**config.mk**
```make
export PLATFORM = asap7
export DESIGN_NAME = lc3b_hazard_scoreboard_flat
export DESIGN_NICKNAME = d
export VERILOG_FILES = /design/src/rtl/lc3b_hazard_scoreboard_if.sv /design/src/rtl/lc3b_hazard_scoreboard.sv /design/src/flat_wrapper.sv
export SDC_FILE = /design/constraint.sdc
export NUM_CORES = 1
export LEC_CHECK = 0
export ABC_AREA = 1
export BUFFER_PORTS_ARGS = -buffer_cell BUFx2_ASAP7_75t_R
export CORE_MARGIN = 1
export CORE_UTILIZATION = 44
export CORNER = BC
export CTS_CLUSTER_DIAMETER = 25
export DETAILED_ROUTE_END_ITERATION = 8
export GPL_TIMING_DRIVEN = 0
export HOLD_SLACK_MARGIN = 8.0
export PLACE_DENSITY = 0.83
export SYNTH_ARGS = -nofsm -noshare
export SYNTH_HDL_FRONTEND = slang
export SYNTH_SLANG_ARGS = --single-unit
```
**constraint.sdc**
```tcl
# times in ps, capacitances in fF
create_clock -name clk -period 170 [get_ports clk]
set_input_delay 25.5 -clock clk [delete_from_list [all_inputs] [get_ports clk]]
set_output_delay 25.5 -clock clk [all_outputs]
set_load 2 [all_outputs]
```
**src/rtl/lc3b_hazard_scoreboard_if.sv**
```systemverilog
// Issue/control bundle between the LC-3b decode/pipeline controller (master)
// and the hazard scoreboard (slave).
interface lc3b_hazard_scoreboard_if #(
  parameter int CNT_W = 16
);
  logic             issue_valid;
  logic             issue_regwrite;
  logic [2:0]       issue_dr;
  logic             issue_set_r7;
  logic             issue_is_ld;
  logic [2:0]       issue_sr1;
  logic             issue_sr1_used;
  logic [2:0]       issue_sr2;
  logic             issue_sr2_used;
  logic             mem_stall;
  logic             flush;
  logic             stats_clr;
  logic             load_use_stall;
  logic [7:0]       pending_mask;
  logic [7:0]       ld_pending_mask;
  logic [CNT_W-1:0] stall_count;

  modport master (
    output issue_valid, issue_regwrite, issue_dr, issue_set_r7, issue_is_ld,
           issue_sr1, issue_sr1_used, issue_sr2, issue_sr2_used,
           mem_stall, flush, stats_clr,
    input  load_use_stall, pending_mask, ld_pending_mask, stall_count
  );

  modport slave (
    input  issue_valid, issue_regwrite, issue_dr, issue_set_r7, issue_is_ld,
           issue_sr1, issue_sr1_used, issue_sr2, issue_sr2_used,
           mem_stall, flush, stats_clr,
    output load_use_stall, pending_mask, ld_pending_mask, stall_count
  );
endinterface

```
**src/rtl/lc3b_hazard_scoreboard.sv**
```systemverilog
// Tracks in-flight GPR writes in ID/EX, EX/MEM, MEM/WB and raises the load-use stall.
// Define LC3B_SCOREBOARD_STATS_EN to build the saturating stall counter.
module lc3b_hazard_scoreboard #(
  parameter int CNT_W = 16
) (
  input logic                    clk,
  input logic                    reset_n,
  lc3b_hazard_scoreboard_if.slave sb
);

  typedef struct packed {
    logic       valid;
    logic       wr;
    logic [2:0] dr;
    logic       ld;
  } token_t;

  // Index 0 = ID/EX, 1 = EX/MEM, 2 = MEM/WB.
  token_t     slot_q [3];
  token_t     slot_d [3];
  token_t     issue_tok;
  logic       src_match;
  logic       load_use_stall;
  logic [7:0] pend_w;
  logic [7:0] ld_pend_w;

  always_comb begin
    issue_tok.valid = 1'b1;
    issue_tok.wr    = sb.issue_regwrite | sb.issue_set_r7;
    issue_tok.dr    = sb.issue_set_r7 ? 3'b111 : sb.issue_dr;
    issue_tok.ld    = sb.issue_is_ld;
  end

  // Only a load still in ID/EX is beyond forwarding; once in EX/MEM, MEM/WB forwards it.
  assign src_match = (sb.issue_sr1_used && (sb.issue_sr1 == slot_q[0].dr)) ||
                     (sb.issue_sr2_used && (sb.issue_sr2 == slot_q[0].dr));
  assign load_use_stall = sb.issue_valid & ~sb.flush & slot_q[0].valid &
                          slot_q[0].wr & slot_q[0].ld & src_match;

  always_comb begin
    slot_d = slot_q;
    if (!sb.mem_stall) begin
      slot_d[2] = slot_q[1];
      // A flush only bubbles ID/EX; the older s0 token still moves on behind the branch.
      slot_d[1] = slot_q[0];
      slot_d[0] = (sb.issue_valid && !load_use_stall && !sb.flush) ? issue_tok : '0;
    end
  end

  generate
    for (genvar gi = 0; gi < 3; gi++) begin : g_slot
      always_ff @(posedge clk or negedge reset_n) begin
        if (!reset_n) begin
          slot_q[gi] <= '0;
        end else begin
          slot_q[gi] <= slot_d[gi];
        end
      end
    end

    for (genvar gi = 0; gi < 8; gi++) begin : g_mask
      assign pend_w[gi] =
          (slot_q[0].valid && slot_q[0].wr && (slot_q[0].dr == 3'(gi))) ||
          (slot_q[1].valid && slot_q[1].wr && (slot_q[1].dr == 3'(gi))) ||
          (slot_q[2].valid && slot_q[2].wr && (slot_q[2].dr == 3'(gi)));
      assign ld_pend_w[gi] =
          (slot_q[0].valid && slot_q[0].wr && slot_q[0].ld && (slot_q[0].dr == 3'(gi))) ||
          (slot_q[1].valid && slot_q[1].wr && slot_q[1].ld && (slot_q[1].dr == 3'(gi)));
    end
  endgenerate

  assign sb.load_use_stall  = load_use_stall;
  assign sb.pending_mask    = pend_w;
  assign sb.ld_pending_mask = ld_pend_w;

`ifdef LC3B_SCOREBOARD_STATS_EN
  logic [CNT_W-1:0] stall_cnt_q;
  logic [CNT_W-1:0] stall_cnt_d;

  always_comb begin
    stall_cnt_d = stall_cnt_q;
    if (sb.stats_clr) begin
      stall_cnt_d = '0;
    end else if (load_use_stall && !sb.mem_stall && (stall_cnt_q != '1)) begin
      stall_cnt_d = stall_cnt_q + CNT_W'(1);
    end
  end

  always_ff @(posedge clk or negedge reset_n) begin
    if (!reset_n) begin
      stall_cnt_q <= '0;
    end else begin
      stall_cnt_q <= stall_cnt_d;
    end
  end

  assign sb.stall_count = stall_cnt_q;
`else
  logic unused_stats_clr;
  assign unused_stats_clr = sb.stats_clr;
  assign sb.stall_count   = '0;
`endif

endmodule

```
**src/flat_wrapper.sv**
```systemverilog
// flat-port wrapper written by rule: the top's interface ports become plain ports
module lc3b_hazard_scoreboard_flat 
#(
  parameter int CNT_W = 16
)
  (clk, reset_n, sb_issue_valid, sb_issue_regwrite, sb_issue_dr, sb_issue_set_r7, sb_issue_is_ld, sb_issue_sr1, sb_issue_sr1_used, sb_issue_sr2, sb_issue_sr2_used, sb_mem_stall, sb_flush, sb_stats_clr, sb_load_use_stall, sb_pending_mask, sb_ld_pending_mask, sb_stall_count);
  lc3b_hazard_scoreboard_if #(.CNT_W(CNT_W)) sb_i ();
  input logic clk;
  input logic reset_n;
  input wire logic [$bits(sb_i.issue_valid)-1:0] sb_issue_valid;
  input wire logic [$bits(sb_i.issue_regwrite)-1:0] sb_issue_regwrite;
  input wire logic [$bits(sb_i.issue_dr)-1:0] sb_issue_dr;
  input wire logic [$bits(sb_i.issue_set_r7)-1:0] sb_issue_set_r7;
  input wire logic [$bits(sb_i.issue_is_ld)-1:0] sb_issue_is_ld;
  input wire logic [$bits(sb_i.issue_sr1)-1:0] sb_issue_sr1;
  input wire logic [$bits(sb_i.issue_sr1_used)-1:0] sb_issue_sr1_used;
  input wire logic [$bits(sb_i.issue_sr2)-1:0] sb_issue_sr2;
  input wire logic [$bits(sb_i.issue_sr2_used)-1:0] sb_issue_sr2_used;
  input wire logic [$bits(sb_i.mem_stall)-1:0] sb_mem_stall;
  input wire logic [$bits(sb_i.flush)-1:0] sb_flush;
  input wire logic [$bits(sb_i.stats_clr)-1:0] sb_stats_clr;
  output wire logic [$bits(sb_i.load_use_stall)-1:0] sb_load_use_stall;
  output wire logic [$bits(sb_i.pending_mask)-1:0] sb_pending_mask;
  output wire logic [$bits(sb_i.ld_pending_mask)-1:0] sb_ld_pending_mask;
  output wire logic [$bits(sb_i.stall_count)-1:0] sb_stall_count;
  assign sb_i.issue_valid = sb_issue_valid;
  assign sb_i.issue_regwrite = sb_issue_regwrite;
  assign sb_i.issue_dr = sb_issue_dr;
  assign sb_i.issue_set_r7 = sb_issue_set_r7;
  assign sb_i.issue_is_ld = sb_issue_is_ld;
  assign sb_i.issue_sr1 = sb_issue_sr1;
  assign sb_i.issue_sr1_used = sb_issue_sr1_used;
  assign sb_i.issue_sr2 = sb_issue_sr2;
  assign sb_i.issue_sr2_used = sb_issue_sr2_used;
  assign sb_i.mem_stall = sb_mem_stall;
  assign sb_i.flush = sb_flush;
  assign sb_i.stats_clr = sb_stats_clr;
  assign sb_load_use_stall = sb_i.load_use_stall;
  assign sb_pending_mask = sb_i.pending_mask;
  assign sb_ld_pending_mask = sb_i.ld_pending_mask;
  assign sb_stall_count = sb_i.stall_count;
  lc3b_hazard_scoreboard #(.CNT_W(CNT_W)) u_core (.clk(clk), .reset_n(reset_n), .sb(sb_i));
endmodule
```
**asap7_excerpts/config.mk**
```make
# Excerpt of asap7/config.mk
# The design's config.mk overrides what is set with ?=.
export DONT_USE_CELLS          = *x1p*_ASAP7* *xp*_ASAP7*
export DONT_USE_CELLS          += SDF* ICG*
export IO_PLACER_H             ?= M4
export IO_PLACER_V             ?= M5
export MIN_ROUTING_LAYER       ?= M2
export MIN_CLK_ROUTING_LAYER   ?= M4
export MAX_ROUTING_LAYER       ?= M7
```
**asap7_excerpts/tech.lef**
```lef
# Excerpt of asap7/lef/asap7_tech_1x_201209.lef
LAYER M1
  TYPE ROUTING ;
  DIRECTION VERTICAL ;
  PITCH 0.036 ;
  WIDTH 0.018 ;
END M1
LAYER M2
  TYPE ROUTING ;
  DIRECTION HORIZONTAL ;
  WIDTH 0.018 ;
  PITCH 0.045 0.036 ;
END M2
LAYER M3
  TYPE ROUTING ;
  DIRECTION VERTICAL ;
  PITCH 0.036 ;
  WIDTH 0.018 ;
END M3
LAYER M4
  TYPE ROUTING ;
  DIRECTION HORIZONTAL ;
  PITCH 0.048 ;
  WIDTH 0.024 ;
END M4
LAYER M5
  TYPE ROUTING ;
  DIRECTION VERTICAL ;
  PITCH 0.048 ;
  WIDTH 0.024 ;
END M5
LAYER M6
  TYPE ROUTING ;
  DIRECTION HORIZONTAL ;
  PITCH 0.064 ;
  WIDTH 0.032 ;
END M6
LAYER M7
  TYPE ROUTING ;
  DIRECTION VERTICAL ;
  PITCH 0.064 ;
  WIDTH 0.032 ;
  TYPE ROUTING ;
  DIRECTION VERTICAL ;
END M7
# Excerpt of asap7/lef/asap7sc7p5t_28_R_1x_220121a.lef
SITE asap7sc7p5t
  CLASS CORE ;
  SIZE 0.054 BY 0.270 ;
END asap7sc7p5t
```
**asap7_excerpts/setRC.tcl**
```tcl
# Excerpt of asap7/setRC.tcl
# kohm/um and fF/um, for estimates until the routed wires are extracted.
set_layer_rc -layer M2 -resistance 4.62311E-02 -capacitance 1.84542E-01
set_layer_rc -layer M3 -resistance 3.63251E-02 -capacitance 1.53955E-01
set_layer_rc -layer M4 -resistance 2.03083E-02 -capacitance 1.89434E-01
set_layer_rc -layer M5 -resistance 1.93005E-02 -capacitance 1.71593E-01
set_layer_rc -layer M6 -resistance 1.18619E-02 -capacitance 1.76146E-01
set_layer_rc -layer M7 -resistance 1.25311E-02 -capacitance 1.47030E-01
set_wire_rc -signal -resistance 3.23151E-02 -capacitance 1.73323E-01
set_wire_rc -clock -resistance 5.13971E-02 -capacitance 1.44549E-01
```
**asap7_excerpts/cells.lib**
```liberty
/* Parts of the Liberty data used for synthesis and timing (excerpt, values as in the source). It
   holds, for a selection of cell families, the type with the most instances after synthesis of run
   1. Some cells of the worst setup path after synthesis of run 1 are included. Delay tables are
   given for some arcs of that path, cut to the rows and columns near its slews and loads. Where
   several tables fit an arc's edges, the slowest sets its delay; tables that set no delay on this
   path are left out. The other tables are samples, cut to their first index points. Units and
   nominal conditions, the same in each file, are given once. Everything else is left out. */
/* asap7/lib/NLDM/asap7sc7p5t_INVBUF_RVT_FF_nldm_220122.lib.gz */
library (asap7sc7p5t_INVBUF_RVT_FF_nldm_211120) {
  delay_model : table_lookup;
  capacitive_load_unit (1,ff);
  leakage_power_unit : "1pW";
  time_unit : "1ps";
  voltage_unit : "1V";
  input_threshold_pct_fall : 50;
  input_threshold_pct_rise : 50;
  nom_temperature : 0;
  nom_voltage : 0.77;
  output_threshold_pct_fall : 50;
  output_threshold_pct_rise : 50;
  slew_lower_threshold_pct_fall : 10;
  slew_lower_threshold_pct_rise : 10;
  slew_upper_threshold_pct_fall : 90;
  slew_upper_threshold_pct_rise : 90;
  operating_conditions (PVT_0P77V_0C) {
    process : 1;
    temperature : 0;
    voltage : 0.77;
  }
  cell (BUFx2_ASAP7_75t_R) {
    area : 0.0729;
    leakage_power () {
      value : 86.9786;
    }
    pin (Y) {
      direction : output;
      function : "A";
    }
    pin (A) {
      direction : input;
      capacitance : 0.577042;
    }
  }
  cell (INVx1_ASAP7_75t_R) {
    area : 0.04374;
    leakage_power () {
      value : 32.6162;
    }
    pin (Y) {
      direction : output;
      function : "!A";
    }
    pin (A) {
      direction : input;
      capacitance : 0.683716;
    }
  }
}
/* asap7/lib/NLDM/asap7sc7p5t_OA_RVT_FF_nldm_211120.lib.gz */
library (asap7sc7p5t_OA_RVT_FF_nldm_211120) {
  lu_table_template (delay_template_7x7_x1) {
    variable_1 : input_net_transition;
    variable_2 : total_output_net_capacitance;
  }
  cell (OAI21x1_ASAP7_75t_R) {
    area : 0.11664;
    pin (Y) {
      direction : output;
      function : "(!A1 * !A2) + (!B)";
      timing () {
        related_pin : "A2";
        timing_sense : negative_unate;
        timing_type : combinational;
        cell_rise (delay_template_7x7_x1) {
          index_1 ("10, 20, 40, 80");
          index_2 ("0.72, 1.44");
          values ( \
            "8.79694, 10.7015", \
            "10.6223, 12.7978", \
            "13.2696, 15.9262", \
            "17.2274, 20.5181" \
          );
        }
      }
    }
    pin (A1) {
      direction : input;
      capacitance : 1.23921;
    }
    pin (A2) {
      direction : input;
      capacitance : 1.07892;
    }
    pin (B) {
      direction : input;
      capacitance : 1.37889;
    }
  }
}
/* asap7/lib/NLDM/asap7sc7p5t_SIMPLE_RVT_FF_nldm_211120.lib.gz */
library (asap7sc7p5t_SIMPLE_RVT_FF_nldm_250407) {
  lu_table_template (delay_template_7x7) {
    variable_1 : input_net_transition;
    variable_2 : total_output_net_capacitance;
  }
  power_lut_template (power_template_7x7) {
    variable_1 : input_transition_time;
    variable_2 : total_output_net_capacitance;
  }
  cell (AND3x1_ASAP7_75t_R) {
    area : 0.08748;
    cell_leakage_power : 64.4823;
    leakage_power () {
      value : 64.4823;
    }
    pin (Y) {
      direction : output;
      function : "(A * B * C)";
      internal_power () {
        related_pin : "C";
        rise_power (power_template_7x7) {
          index_1 ("5, 10, 20");
          index_2 ("0.72, 1.44");
          values ( \
            "0.362125, 0.371959", \
            "0.351447, 0.361175", \
            "0.34154, 0.347904" \
          );
        }
      }
    }
    pin (A) {
      direction : input;
      capacitance : 0.653322;
    }
    pin (B) {
      direction : input;
      capacitance : 0.612447;
    }
    pin (C) {
      direction : input;
      capacitance : 0.645417;
    }
  }
  cell (NAND2x2_ASAP7_75t_R) {
    area : 0.1458;
    pin (Y) {
      direction : output;
      function : "(!A) + (!B)";
      timing () {
        related_pin : "B";
        timing_sense : negative_unate;
        timing_type : combinational;
        cell_fall (delay_template_7x7) {
          index_1 ("20, 40, 80");
          index_2 ("5.76, 11.52");
          values ( \
            "13.9841, 20.1783", \
            "17.5801, 25.558", \
            "21.7986, 32.4248" \
          );
        }
      }
    }
    pin (A) {
      direction : input;
      capacitance : 2.09909;
    }
    pin (B) {
      direction : input;
      capacitance : 2.22176;
    }
  }
  cell (NOR2x1_ASAP7_75t_R) {
    area : 0.08748;
    cell_leakage_power : 45.8729;
    leakage_power () {
      value : 45.8729;
    }
    pin (Y) {
      direction : output;
      function : "(!A * !B)";
    }
    pin (A) {
      direction : input;
      capacitance : 1.08944;
    }
    pin (B) {
      direction : input;
      capacitance : 1.10419;
    }
  }
  cell (XOR2x2_ASAP7_75t_R) {
    area : 0.16038;
    pin (Y) {
      direction : output;
      function : "(A * !B) + (!A * B)";
      timing () {
        related_pin : "A";
        timing_sense : positive_unate;
        timing_type : combinational;
        when : "!B";
        cell_fall (delay_template_7x7) {
          index_1 ("20, 40, 80");
          index_2 ("1.44, 2.88, 5.76");
          values ( \
            "23.4707, 26.0325, 30.2648", \
            "28.8609, 31.5017, 35.8033", \
            "36.4853, 39.239, 43.6695" \
          );
        }
      }
    }
    pin (A) {
      direction : input;
      capacitance : 0.995826;
    }
    pin (B) {
      direction : input;
      capacitance : 1.08174;
    }
  }
}
/* asap7/lib/NLDM/asap7sc7p5t_SEQ_RVT_FF_nldm_220123.lib */
library (asap7sc7p5t_SEQ_RVT_FF_nldm_220123) {
  lu_table_template (delay_template_7x7) {
    variable_1 : input_net_transition;
    variable_2 : total_output_net_capacitance;
  }
  power_lut_template (passive_power_template_7x1) {
    variable_1 : input_transition_time;
  }
  cell (DFFASRHQNx1_ASAP7_75t_R) {
    area : 0.37908;
    leakage_power () {
      value : 190.671;
    }
    pin (QN) {
      direction : output;
      function : "IQN";
      timing () {
        related_pin : "CLK";
        timing_sense : non_unate;
        timing_type : rising_edge;
        cell_fall (delay_template_7x7) {
          index_1 ("5, 10");
          index_2 ("1.44, 2.88, 5.76, 11.52");
          values ( \
            "40.4407, 46.7566, 56.3899, 71.9257", \
            "41.9779, 48.2945, 57.9249, 73.4601" \
          );
        }
      }
    }
    pin (CLK) {
      direction : input;
      capacitance : 0.503152;
      internal_power () {
        when : "(!D * !RESETN * !SETN * !QN)";
        rise_power (passive_power_template_7x1) {
          index_1 ("5, 10, 20");
          values ( \
            "0.3345, 0.32966, 0.324972" \
          );
        }
      }
    }
    pin (D) {
      direction : input;
      capacitance : 0.623429;
    }
    pin (RESETN) {
      direction : input;
      capacitance : 0.802909;
    }
    pin (SETN) {
      direction : input;
      capacitance : 1.16446;
    }
    ff (IQN,IQNN) {
      clear : "!SETN";
      clocked_on : "CLK";
      next_state : "!D";
      preset : "!RESETN";
    }
  }
}
```
# ---- Word level (Yosys, flattened, before mapping)
# Cells that the tools add are included.
dict set report totals {
  register_bits 17
  in_bits 20
  out_inout_bits 33
}
dict set report op_classes {
  eq_ne 23
  n_mux 2
  bitwise_logic 7
  n_reduce_logical 79
}
# cell n
set ops {}
lappend ops {{logical AND 1 bit} 49}
lappend ops {{== test 3 bit, second input constant} 12}
lappend ops {{logical OR 1 bit} 25}
lappend ops {{== test 3 x 2 -> 1 bit, second input constant} 6}
lappend ops {{== test 3 x 1 -> 1 bit, second input constant} 3}
lappend ops {{logical NOT 3 bit} 3}
lappend ops {{== test 3 bit} 2}
lappend ops {{2-to-1 mux 6 bit} 1}
lappend ops {{bitwise AND 1 bit} 5}
lappend ops {{2-to-1 mux 3 bit} 1}
lappend ops {{logical NOT 1 bit} 2}
lappend ops {{inverter 1 bit} 1}
lappend ops {{bitwise OR 1 bit} 1}

# ---- Depth between registers and ports, before layout
# Gate-level depths: netlist of run 1.
dict set report depth {
  depth_word 10
  ltp_mapped 7
}

# ---- Least setup slack after synthesis of run 1
# No wires, ideal clock.
dict set report synth_timing {
  path_kind {flip-flop to flip-flop}
  startpoint {register u_core.slot_q[15] in the netlist's numbering}
  endpoint {register u_core.slot_q[12] in the netlist's numbering}
  setup_ps 15.1
  arrival_ps 136.7
  required_time_ps 154.9
  setup_slack_ps 18.1
  path_stages_with_launch 7
  n_path_buf 0
  synth_period_minus_slack_ps 151.9
  cell_sequence {DFFASRHQNx1 -> XOR2x2 -> NAND2x1 -> NOR2x1 -> OAI21x1 -> NAND2x2 -> OAI21x1}
}
dict set report synth_via {
  elab_chain_len 8
  word_cells_on_any_way 10
  classes_between {eq/ne: 2; mux: 1; bitwise: 1; reduce/logical: 6}
}
# item line
set synth_rtl {}
lappend synth_rtl {{start: declaration} lc3b_hazard_scoreboard.sv:19} ;# token_t slot_q [3];
lappend synth_rtl {{start signal: indexed assignment} lc3b_hazard_scoreboard.sv:56} ;# slot_q[gi] <= slot_d[gi];
lappend synth_rtl {{== test 3 bit (on tied branches)} {lc3b_hazard_scoreboard.sv:35, lc3b_hazard_scoreboard.sv:36}}
lappend synth_rtl {{logical AND 1 bit (on tied branches)} {lc3b_hazard_scoreboard.sv:35, lc3b_hazard_scoreboard.sv:36}}
lappend synth_rtl {{logical OR 1 bit *} lc3b_hazard_scoreboard.sv:35} ;# assign src_match = (sb.issue_sr1_used && (sb.issue_sr1 == slot_q[0].dr)) ||
lappend synth_rtl {{bitwise AND 1 bit *} lc3b_hazard_scoreboard.sv:38} ;# slot_q[0].wr & slot_q[0].ld & src_match;
lappend synth_rtl {{logical NOT 1 bit *} lc3b_hazard_scoreboard.sv:46} ;# slot_d[0] = (sb.issue_valid && !load_use_stall && !sb.flush) ? issue_tok : '0;
lappend synth_rtl {{logical AND 1 bit * (2 in a row)} lc3b_hazard_scoreboard.sv:46}
lappend synth_rtl {{2-to-1 mux 6 bit *} lc3b_hazard_scoreboard.sv:46}
# Every way passes the cells marked *; elsewhere a longest branch is shown, timed or not.
# A chain may end at the register's enable or synchronous reset.

# ---- Worst setup path after layout of run 1
dict set report layout_timing {
  startpoint {register u_core.slot_q[15] in the netlist's numbering}
  endpoint {output port sb_ld_pending_mask[5]}
}
dict set report layout_via {
  elab_chain_len 3
}
# item line
set layout_rtl {}
lappend layout_rtl {{== test 3 bit} lc3b_hazard_scoreboard.sv:67} ;# (slot_q[0].valid && slot_q[0].wr && slot_q[0].ld && (slot_q[0].dr == 3'(gi))) ||
lappend layout_rtl {{logical AND 1 bit} lc3b_hazard_scoreboard.sv:67}
lappend layout_rtl {{logical OR 1 bit} lc3b_hazard_scoreboard.sv:67}
lappend layout_rtl {{end: declaration} flat_wrapper.sv:24} ;# output wire logic [$bits(sb_i.ld_pending_mask)-1:0] sb_ld_pending_mask;
# Every way passes these cells.

# ---- Cells and area after synthesis of run 1, for the excerpt's cell types
# cell n total_area_um2
set synth_cell_usage {}
lappend synth_cell_usage {AND3x1 31 2.712}
lappend synth_cell_usage {BUFx2 19 1.385}
lappend synth_cell_usage {INVx1 19 0.831}
lappend synth_cell_usage {NOR2x1 18 1.575}
lappend synth_cell_usage {DFFASRHQNx1 17 6.444}
lappend synth_cell_usage {OAI21x1 7 0.816}
lappend synth_cell_usage {XOR2x2 4 0.642}
lappend synth_cell_usage {NAND2x2 1 0.146}
lappend synth_cell_usage {{types not in the excerpt (12)} 49 4.972}
lappend synth_cell_usage {total 165 19.523}

# ---- Cell delays on the worst setup path before layout of run 1
# No wires, ideal clock.
dict set report synth_path_start {
  path_kind {flip-flop to flip-flop}
  launch_clk_at_ps 0.0
}
# cell arc edges in_slew_ps load_fF cell_delay_ps t_out_ps
set synth_path_arcs {}
lappend synth_path_arcs {DFFASRHQNx1 {CLK to QN} {rise to fall} 0.0 4.34 50.1 50.1}
lappend synth_path_arcs {XOR2x2 {A to Y} {fall to fall} 33.8 1.05 26.5 76.6}
lappend synth_path_arcs {NAND2x1 {A to Y} {fall to rise} 8.2 1.10 9.9 86.4}
lappend synth_path_arcs {NOR2x1 {B to Y} {rise to fall} 12.1 1.22 8.9 95.4}
lappend synth_path_arcs {OAI21x1 {A1 to Y} {fall to rise} 11.2 2.90 15.2 110.6}
lappend synth_path_arcs {NAND2x2 {B to Y} {rise to fall} 22.9 6.77 15.6 126.2}
lappend synth_path_arcs {OAI21x1 {A2 to Y} {fall to rise} 21.4 0.62 10.5 136.7}
dict set report synth_capture {
  arrival_ps 136.7
  required_time_ps 154.9
  setup_slack_ps 18.1
}

==> impl_metrics.json, run 1 <==
{
  "die-area_um2": 75.0,
  "numCtsBuffers": 3,
  "cts_tree": "built",
  "core_um2": 42.7,
  "gr-total-overflow": 0,
  "final_antenna_net_count": 0,
  "p_per_area_nw_per_um2": 12700,
  "synth_common_cells": "AND3x1, BUFx2, INVx1",
  "critPathSlowestCell": "DFFASRHQNx1",
  "wl_m3_um": 216,
  "hp-class": "primary input to asynchronous set/reset pin",
  "routed-via-count": 1672,
  "rr_worst_depth": 7,
  "ys_async_sr_fraction_pct": 100,
  "avgSynthCellArea_um2": 0.118,
  "crit_arrival_ps": 178,
  "worst_slack_ps": -33.1,
  "crit_type": "register to output port",
  "seq_area_frac_synth_pct": 33.0,
  "max-vdd-ir-drop_mv": 3.38,
  "rr_startpoint": "u_core.slot_q[15]",
  "crit_fanout": 5,
  "clock-sinks": 17,
  "start_util_pct": 45.7,
  "final_nets": 277,
  "critPathLaunchType": "register",
  "grt_pass1_vias": 1681,
  "dp.final_hpwl_um": 336,
  "fmax_mhz": 4920,
  "r2r_setup_slack_ps": 4,
  "wl_um": 422,
  "synth_area_um2": 19.5,
  "post-route-util_pct": 63.7,
  "port_buffers": 34,
  "grt_max_degree": 18,
  "drive_above_1_share_pct": 36.3,
  "synth_warnings": 1,
  "dieHeight_um": 8.66,
  "period_share_pct": 119,
  "period_needed_ps": 203,
  "crit_family": "flip-flops",
  "post_drt_wl_per_cell_um": 1.39,
  "rsz0062_at_grt": "true",
  "r2r_end": "u_core.slot_q[13]",
  "num_antenna_cells": 0,
  "ys_top_cells_by_area": "DFFASRHQNx1, AND3x1, NOR2x1, BUFx2, AO22x1",
  "synth_top_area_share_pct": 33.0,
  "cts.clk_slew.worst_paths_ps": 22,
  "fin_skew_ps": 2.65,
  "cp.required_ps": 145,
  "vias_per_cell": 5.50,
  "drc": 0,
  "wl_m2_um": 146,
  "outcome": "complete, but fails checks",
  "first_iter_violations": 20,
  "gp_congestion": 0.531,
  "syn_to_final_growth_pct": 39.3,
  "endpoint_kind": "output port",
  "std_cell_rows": 24,
  "htreeDepth": 1,
  "clk_latency_ps": 33,
  "synthFlopType": "DFFASRHQNx1",
  "relSlewSlack_pct": 82.7,
  "maxCapViolCount": 0,
  "ys_seq_elements": 17,
  "slew_viol_final": 0,
  "path_buf_inv": 2,
  "track_usage_pct": 7.14,
  "fp.dieW_um": 8.66,
  "yosysMostFrequentCell": "AND3x1",
  "grt_pass1_wl_um": 698,
  "worstMarginPinSlew_ps": 55.5,
  "cts-root-buf": "BUFx2",
  "largest_registers": "u_core.slot_q x17",
  "fin_hold_ws_ps": 8.25,
  "cpPeakStageDelay_ps": 57,
  "p_leak_nw": 16.2,
  "top_register": "u_core.slot_q",
  "violations": "negative setup slack",
  "finalSetupViolCount": 17,
  "synth_top_area_cell": "DFFASRHQNx1",
  "synth.distinct_cells": 20,
  "largest_reg_flops": 17,
  "dr.pass1.iters": 2,
  "io_pins": 53,
  "wl_m4_um": 35,
  "hold_viol": 0,
  "syn-instance-count": 165,
  "cts_buffer_depth": 2,
  "worstPathCellList": "INVx1 > AND2x2 > AND3x1 > AO22x1 > BUFx3"
}
==> placed cells by master (no fill, tap or decap) <==
cell	n
BUFx2	46
BUFx3	33
AND3x1	30
NOR2x1	18
DFFASRHQNx1	17
TIEHIx1	17
INVx1	16
TIELOx1	16
AO21x1	11
NAND2x1	8
OR3x1	8
AO22x1	8
OAI21x1	7
XOR2x2	4
AND5x1	4
INVx2	3
BUFx6f	2
XOR2x1	2
AND2x2	2
AND4x1	1
AND3x2	1
NAND2x2	1
OR2x2	1
==> cells by family (layout without fill, tap and decap cells) <==
logic type,count (synthesis),in the layout,synth area share [%]
AOI/OAI and AO/OA,26,26,14.5
xor gates and xnor gates,6,6,5.08
buffers and inverters,40,100,12.8
DFF,17,17,33.0
other,2,33,0.448
and+or+nand+nor,74,74,34.1
==> area by class of cell <==
cell class              instances  area, um2
multi-input cells             106       10.5
flip-flops and latches         17       6.44
plain buffers                  21       1.68
tie cells                      33       1.44
well taps                      48       1.40
fillers                       252       15.5
inverters                      19      0.875
repair buffers                 56       4.56
clock buffers                   4      0.292
==> per-layer routing <==
layer / share of wire (%) / vias to the layer above / global-route usage [%]
M7: 0 / - / 0
M6: 0 / 0 / 0
M5: 5.9 / 0 / 3.02
M4: 8.3 / 32 / 2.12
M3: 51 / 105 / 14.7
M2: 35 / 850 / 14.8
M1: - / 685 / -
==> how the worst max path moves through the flow <==
stage                            from               endpoint  cells past startpoint
floorplan           u_core.slot_q[15]      u_core.slot_q[12]                      6
global placement    u_core.slot_q[10]  sb_ld_pending_mask[3]                      4
detailed placement  u_core.slot_q[10]  sb_ld_pending_mask[3]                      4
CTS                 u_core.slot_q[15]  sb_ld_pending_mask[4]                      5
global route        u_core.slot_q[15]  sb_ld_pending_mask[6]                      5
finish              u_core.slot_q[15]  sb_ld_pending_mask[5]                      5
==> metrics by stage <==
stage | TNS, ps | area, um2 | total power, mW | setup slack [ps] | std cells
finish | -449 | 27.2 | 0.347 | -33.1 | 304
detailed placement | -1.38 | 24.8 | 0.250 | -1.38 | 278
floorplan | 0 | 20.9 | 0.226 | 18.1 | 196
CTS | -422 | 27.0 | 0.343 | -30.5 | 302
global route | -550 | 27.2 | 0.358 | -38.6 | 304
global placement | 0 | 24.8 | 0.247 | 0.205 | 278
==> power breakdown <==
part	internal, mW	switching (mW)
Combinational	0.0643	0.0757
Sequential	0.118	0.0102
Clock	0.0315	0.0465
Total	0.214	0.132
==> what timing repair did <==
| item | in CTS | in global routing |
|---|---|---|
| setup buffers | 14 | 3 |
| pin swaps | 16 | 9 |
| endpoints found under the setup margin | 17 | 23 |
| gates resized for setup | 21 | 0 |
| endpoints found under the hold margin | 22 | 0 |
| hold buffers | 6 | 0 |
Note: power is estimated with default switching activity, not from simulation.
==> inputs of run 2 (changes only) <==
--- a/config.mk
+++ b/config.mk
@@ -13,8 +13,8 @@
 export CTS_CLUSTER_DIAMETER = 25
 export DETAILED_ROUTE_END_ITERATION = 8
 export GPL_TIMING_DRIVEN = 0
-export HOLD_SLACK_MARGIN = 8.0
-export PLACE_DENSITY = 0.83
+export HOLD_SLACK_MARGIN = 12.0
+export PLACE_DENSITY = 0.69
 export SYNTH_ARGS = -nofsm -noshare
 export SYNTH_HDL_FRONTEND = slang
 export SYNTH_SLANG_ARGS = --single-unit
==> impl_metrics.json, run 2 (synthesis results as in run 1) <==
{
  "critPathSlowestCell": "DFFASRHQNx1",
  "port_buffers": 34,
  "crit_type": "register to output port",
  "maxCapViolCount": 0,
  "start_util_pct": 45.7,
  "crit_family": "flip-flops",
  "comb_power_share_pct": 40.2,
  "core_um2": 42.7,
  "fp.dieW_um": 8.66,
  "relSlewSlack_pct": 82.5,
  "clk_latency_ps": 33,
  "finalSetupViolCount": 17,
  "slew_viol_final": 0,
  "cts_buffer_depth": 2,
  "gp_congestion": 0.520,
  "clock-sinks": 17,
  "p_sw_share_pct": 38.4,
  "period_needed_ps": 203,
  "cpPeakStageDelay_ps": 57,
  "drc": 0,
  "htreeDepth": 1,
  "pre_cts_slack_ps": -2.50,
  "die-area_um2": 75.0,
  "top_register": "u_core.slot_q",
  "outcome": "complete, but fails checks",
  "fmax_mhz": 4930,
  "post_drt_wl_per_cell_um": 1.38,
  "violations": "negative setup slack",
  "final_common_cell": "BUFx2",
  "cts.clk_slew.worst_paths_ps": 22,
  "worst_slack_ps": -32.9,
  "critPathLaunchType": "register",
  "final_antenna_net_count": 0,
  "worstMarginPinSlew_ps": 55.9,
  "std_cell_rows": 24,
  "dp.final_hpwl_um": 331,
  "crit_fanout": 5,
  "final_nets": 279,
  "grt_max_degree": 18,
  "largest_registers": "u_core.slot_q x17",
  "r2r_setup_slack_ps": 4,
  "p_clk_share_pct": 22.8,
  "hold_viol": 0,
  "post-route-util_pct": 64.2,
  "pwr-share-seq_pct": 37.0,
  "largest_reg_flops": 17,
  "vias_per_cell": 5.43,
  "grt_pass1_vias": 1602,
  "fin_skew_ps": 2.50,
  "path_buf_inv": 2,
  "cp.required_ps": 145,
  "io_pins": 53,
  "numCtsBuffers": 3,
  "grt_pass1_wl_um": 701,
  "endpoint_kind": "output port",
  "rsz0062_at_grt": "true",
  "cts-root-buf": "BUFx2",
  "routed-via-count": 1663,
  "gr-total-overflow": 0,
  "p_leak_nw": 16.2,
  "p_per_area_nw_per_um2": 12600,
  "num_antenna_cells": 0,
  "syn_to_final_growth_pct": 40.4,
  "dieHeight_um": 8.66,
  "worstPathCellList": "INVx1 > AND2x2 > AND3x1 > AO22x1 > BUFx3",
  "wl_um": 423,
  "crit_arrival_ps": 177,
  "p_sw_uw": 133,
  "p_int_uw": 213,
  "layout_common_cells": "BUFx2, BUFx3, AND3x1",
  "first_iter_violations": 22,
  "drive_above_1_share_pct": 37.2,
  "max-vdd-ir-drop_mv": 2.78,
  "track_usage_pct": 7.10,
  "period_share_pct": 119,
  "cts_tree": "built",
  "power_uw": 347,
  "dr.pass1.iters": 3,
  "hp-class": "primary input to register"
}
[run 2: final cells by class]
cell class,count,area (um2)
Sequential cell,17,6.44
Multi-Input combinational cell,106,10.6
Fill cell,277,15.3
Tap cell,48,1.40
Buffer,21,1.68
Timing Repair Buffer,58,4.67
Clock buffer,4,0.292
Inverter,19,0.875
Tie cell,33,1.44
[run 2: power groups by stage]
stage               clock (mW)  sequential, mW  combinational (mW)
global route            0.0838           0.129               0.146
global placement             0           0.135               0.113
CTS                     0.0798           0.128               0.137
finish                  0.0790           0.128               0.139
detailed placement           0           0.136               0.114
floorplan                    0           0.134              0.0915
[run 2: per-layer routing]
layer / GRT usage (%) / vias up / wire length (um)
M7: 0 / - / 0
M6: 0 / 0 / 0
M5: 2.68 / 0 / 20
M4: 1.85 / 28 / 38
M3: 13.9 / 105 / 200
M2: 16.1 / 841 / 164
M1: - / 689 / -
[run 2: tightest hold or removal path, delay by kind of cell]
family / cells / cell delay (ps)
buffers and inverters: 3 / 28
AOI/OAI and AO/OA: 1 / 6
[run 2: path summary, 6_finish.rpt]
kind	from	endpoint	cells past startpoint
setup / recovery	u_core.slot_q[15]	sb_ld_pending_mask[7]	5
hold / removal	sb_issue_is_ld	u_core.slot_q[12]	4
setup reg to reg	u_core.slot_q[13]	u_core.slot_q[16]	8
hold reg to reg	u_core.slot_q[6]	u_core.slot_q[6]	2
max in group asynchronous	reset_n	u_core.slot_q[1]	3
min in group asynchronous	reset_n	u_core.slot_q[14]	3
[run 2: repair_timing]
| action | in CTS | in global routing |
|---|---|---|
| gates resized for setup | 22 | 1 |
| setup buffers | 12 | 1 |
| hold buffers | 11 | 0 |
| endpoints found under the hold margin | 22 | 0 |
| setup endpoints to repair | 17 | 22 |
| pin swaps | 19 | 10 |
[run 2: stage by stage]
| stage | hold slack, ps | cells | area (um2) | setup TNS (ps) |
|---|---|---|---|---|
| global placement | 32.6 | 278 | 24.8 | -2.37 |
| finish | 12.7 | 306 | 27.4 | -461 |
| floorplan | 8.60 | 196 | 20.9 | 0 |
| global route | 12.8 | 306 | 27.4 | -559 |
| detailed placement | 32.8 | 278 | 24.8 | -2.50 |
| CTS | 12.8 | 305 | 27.3 | -431 |
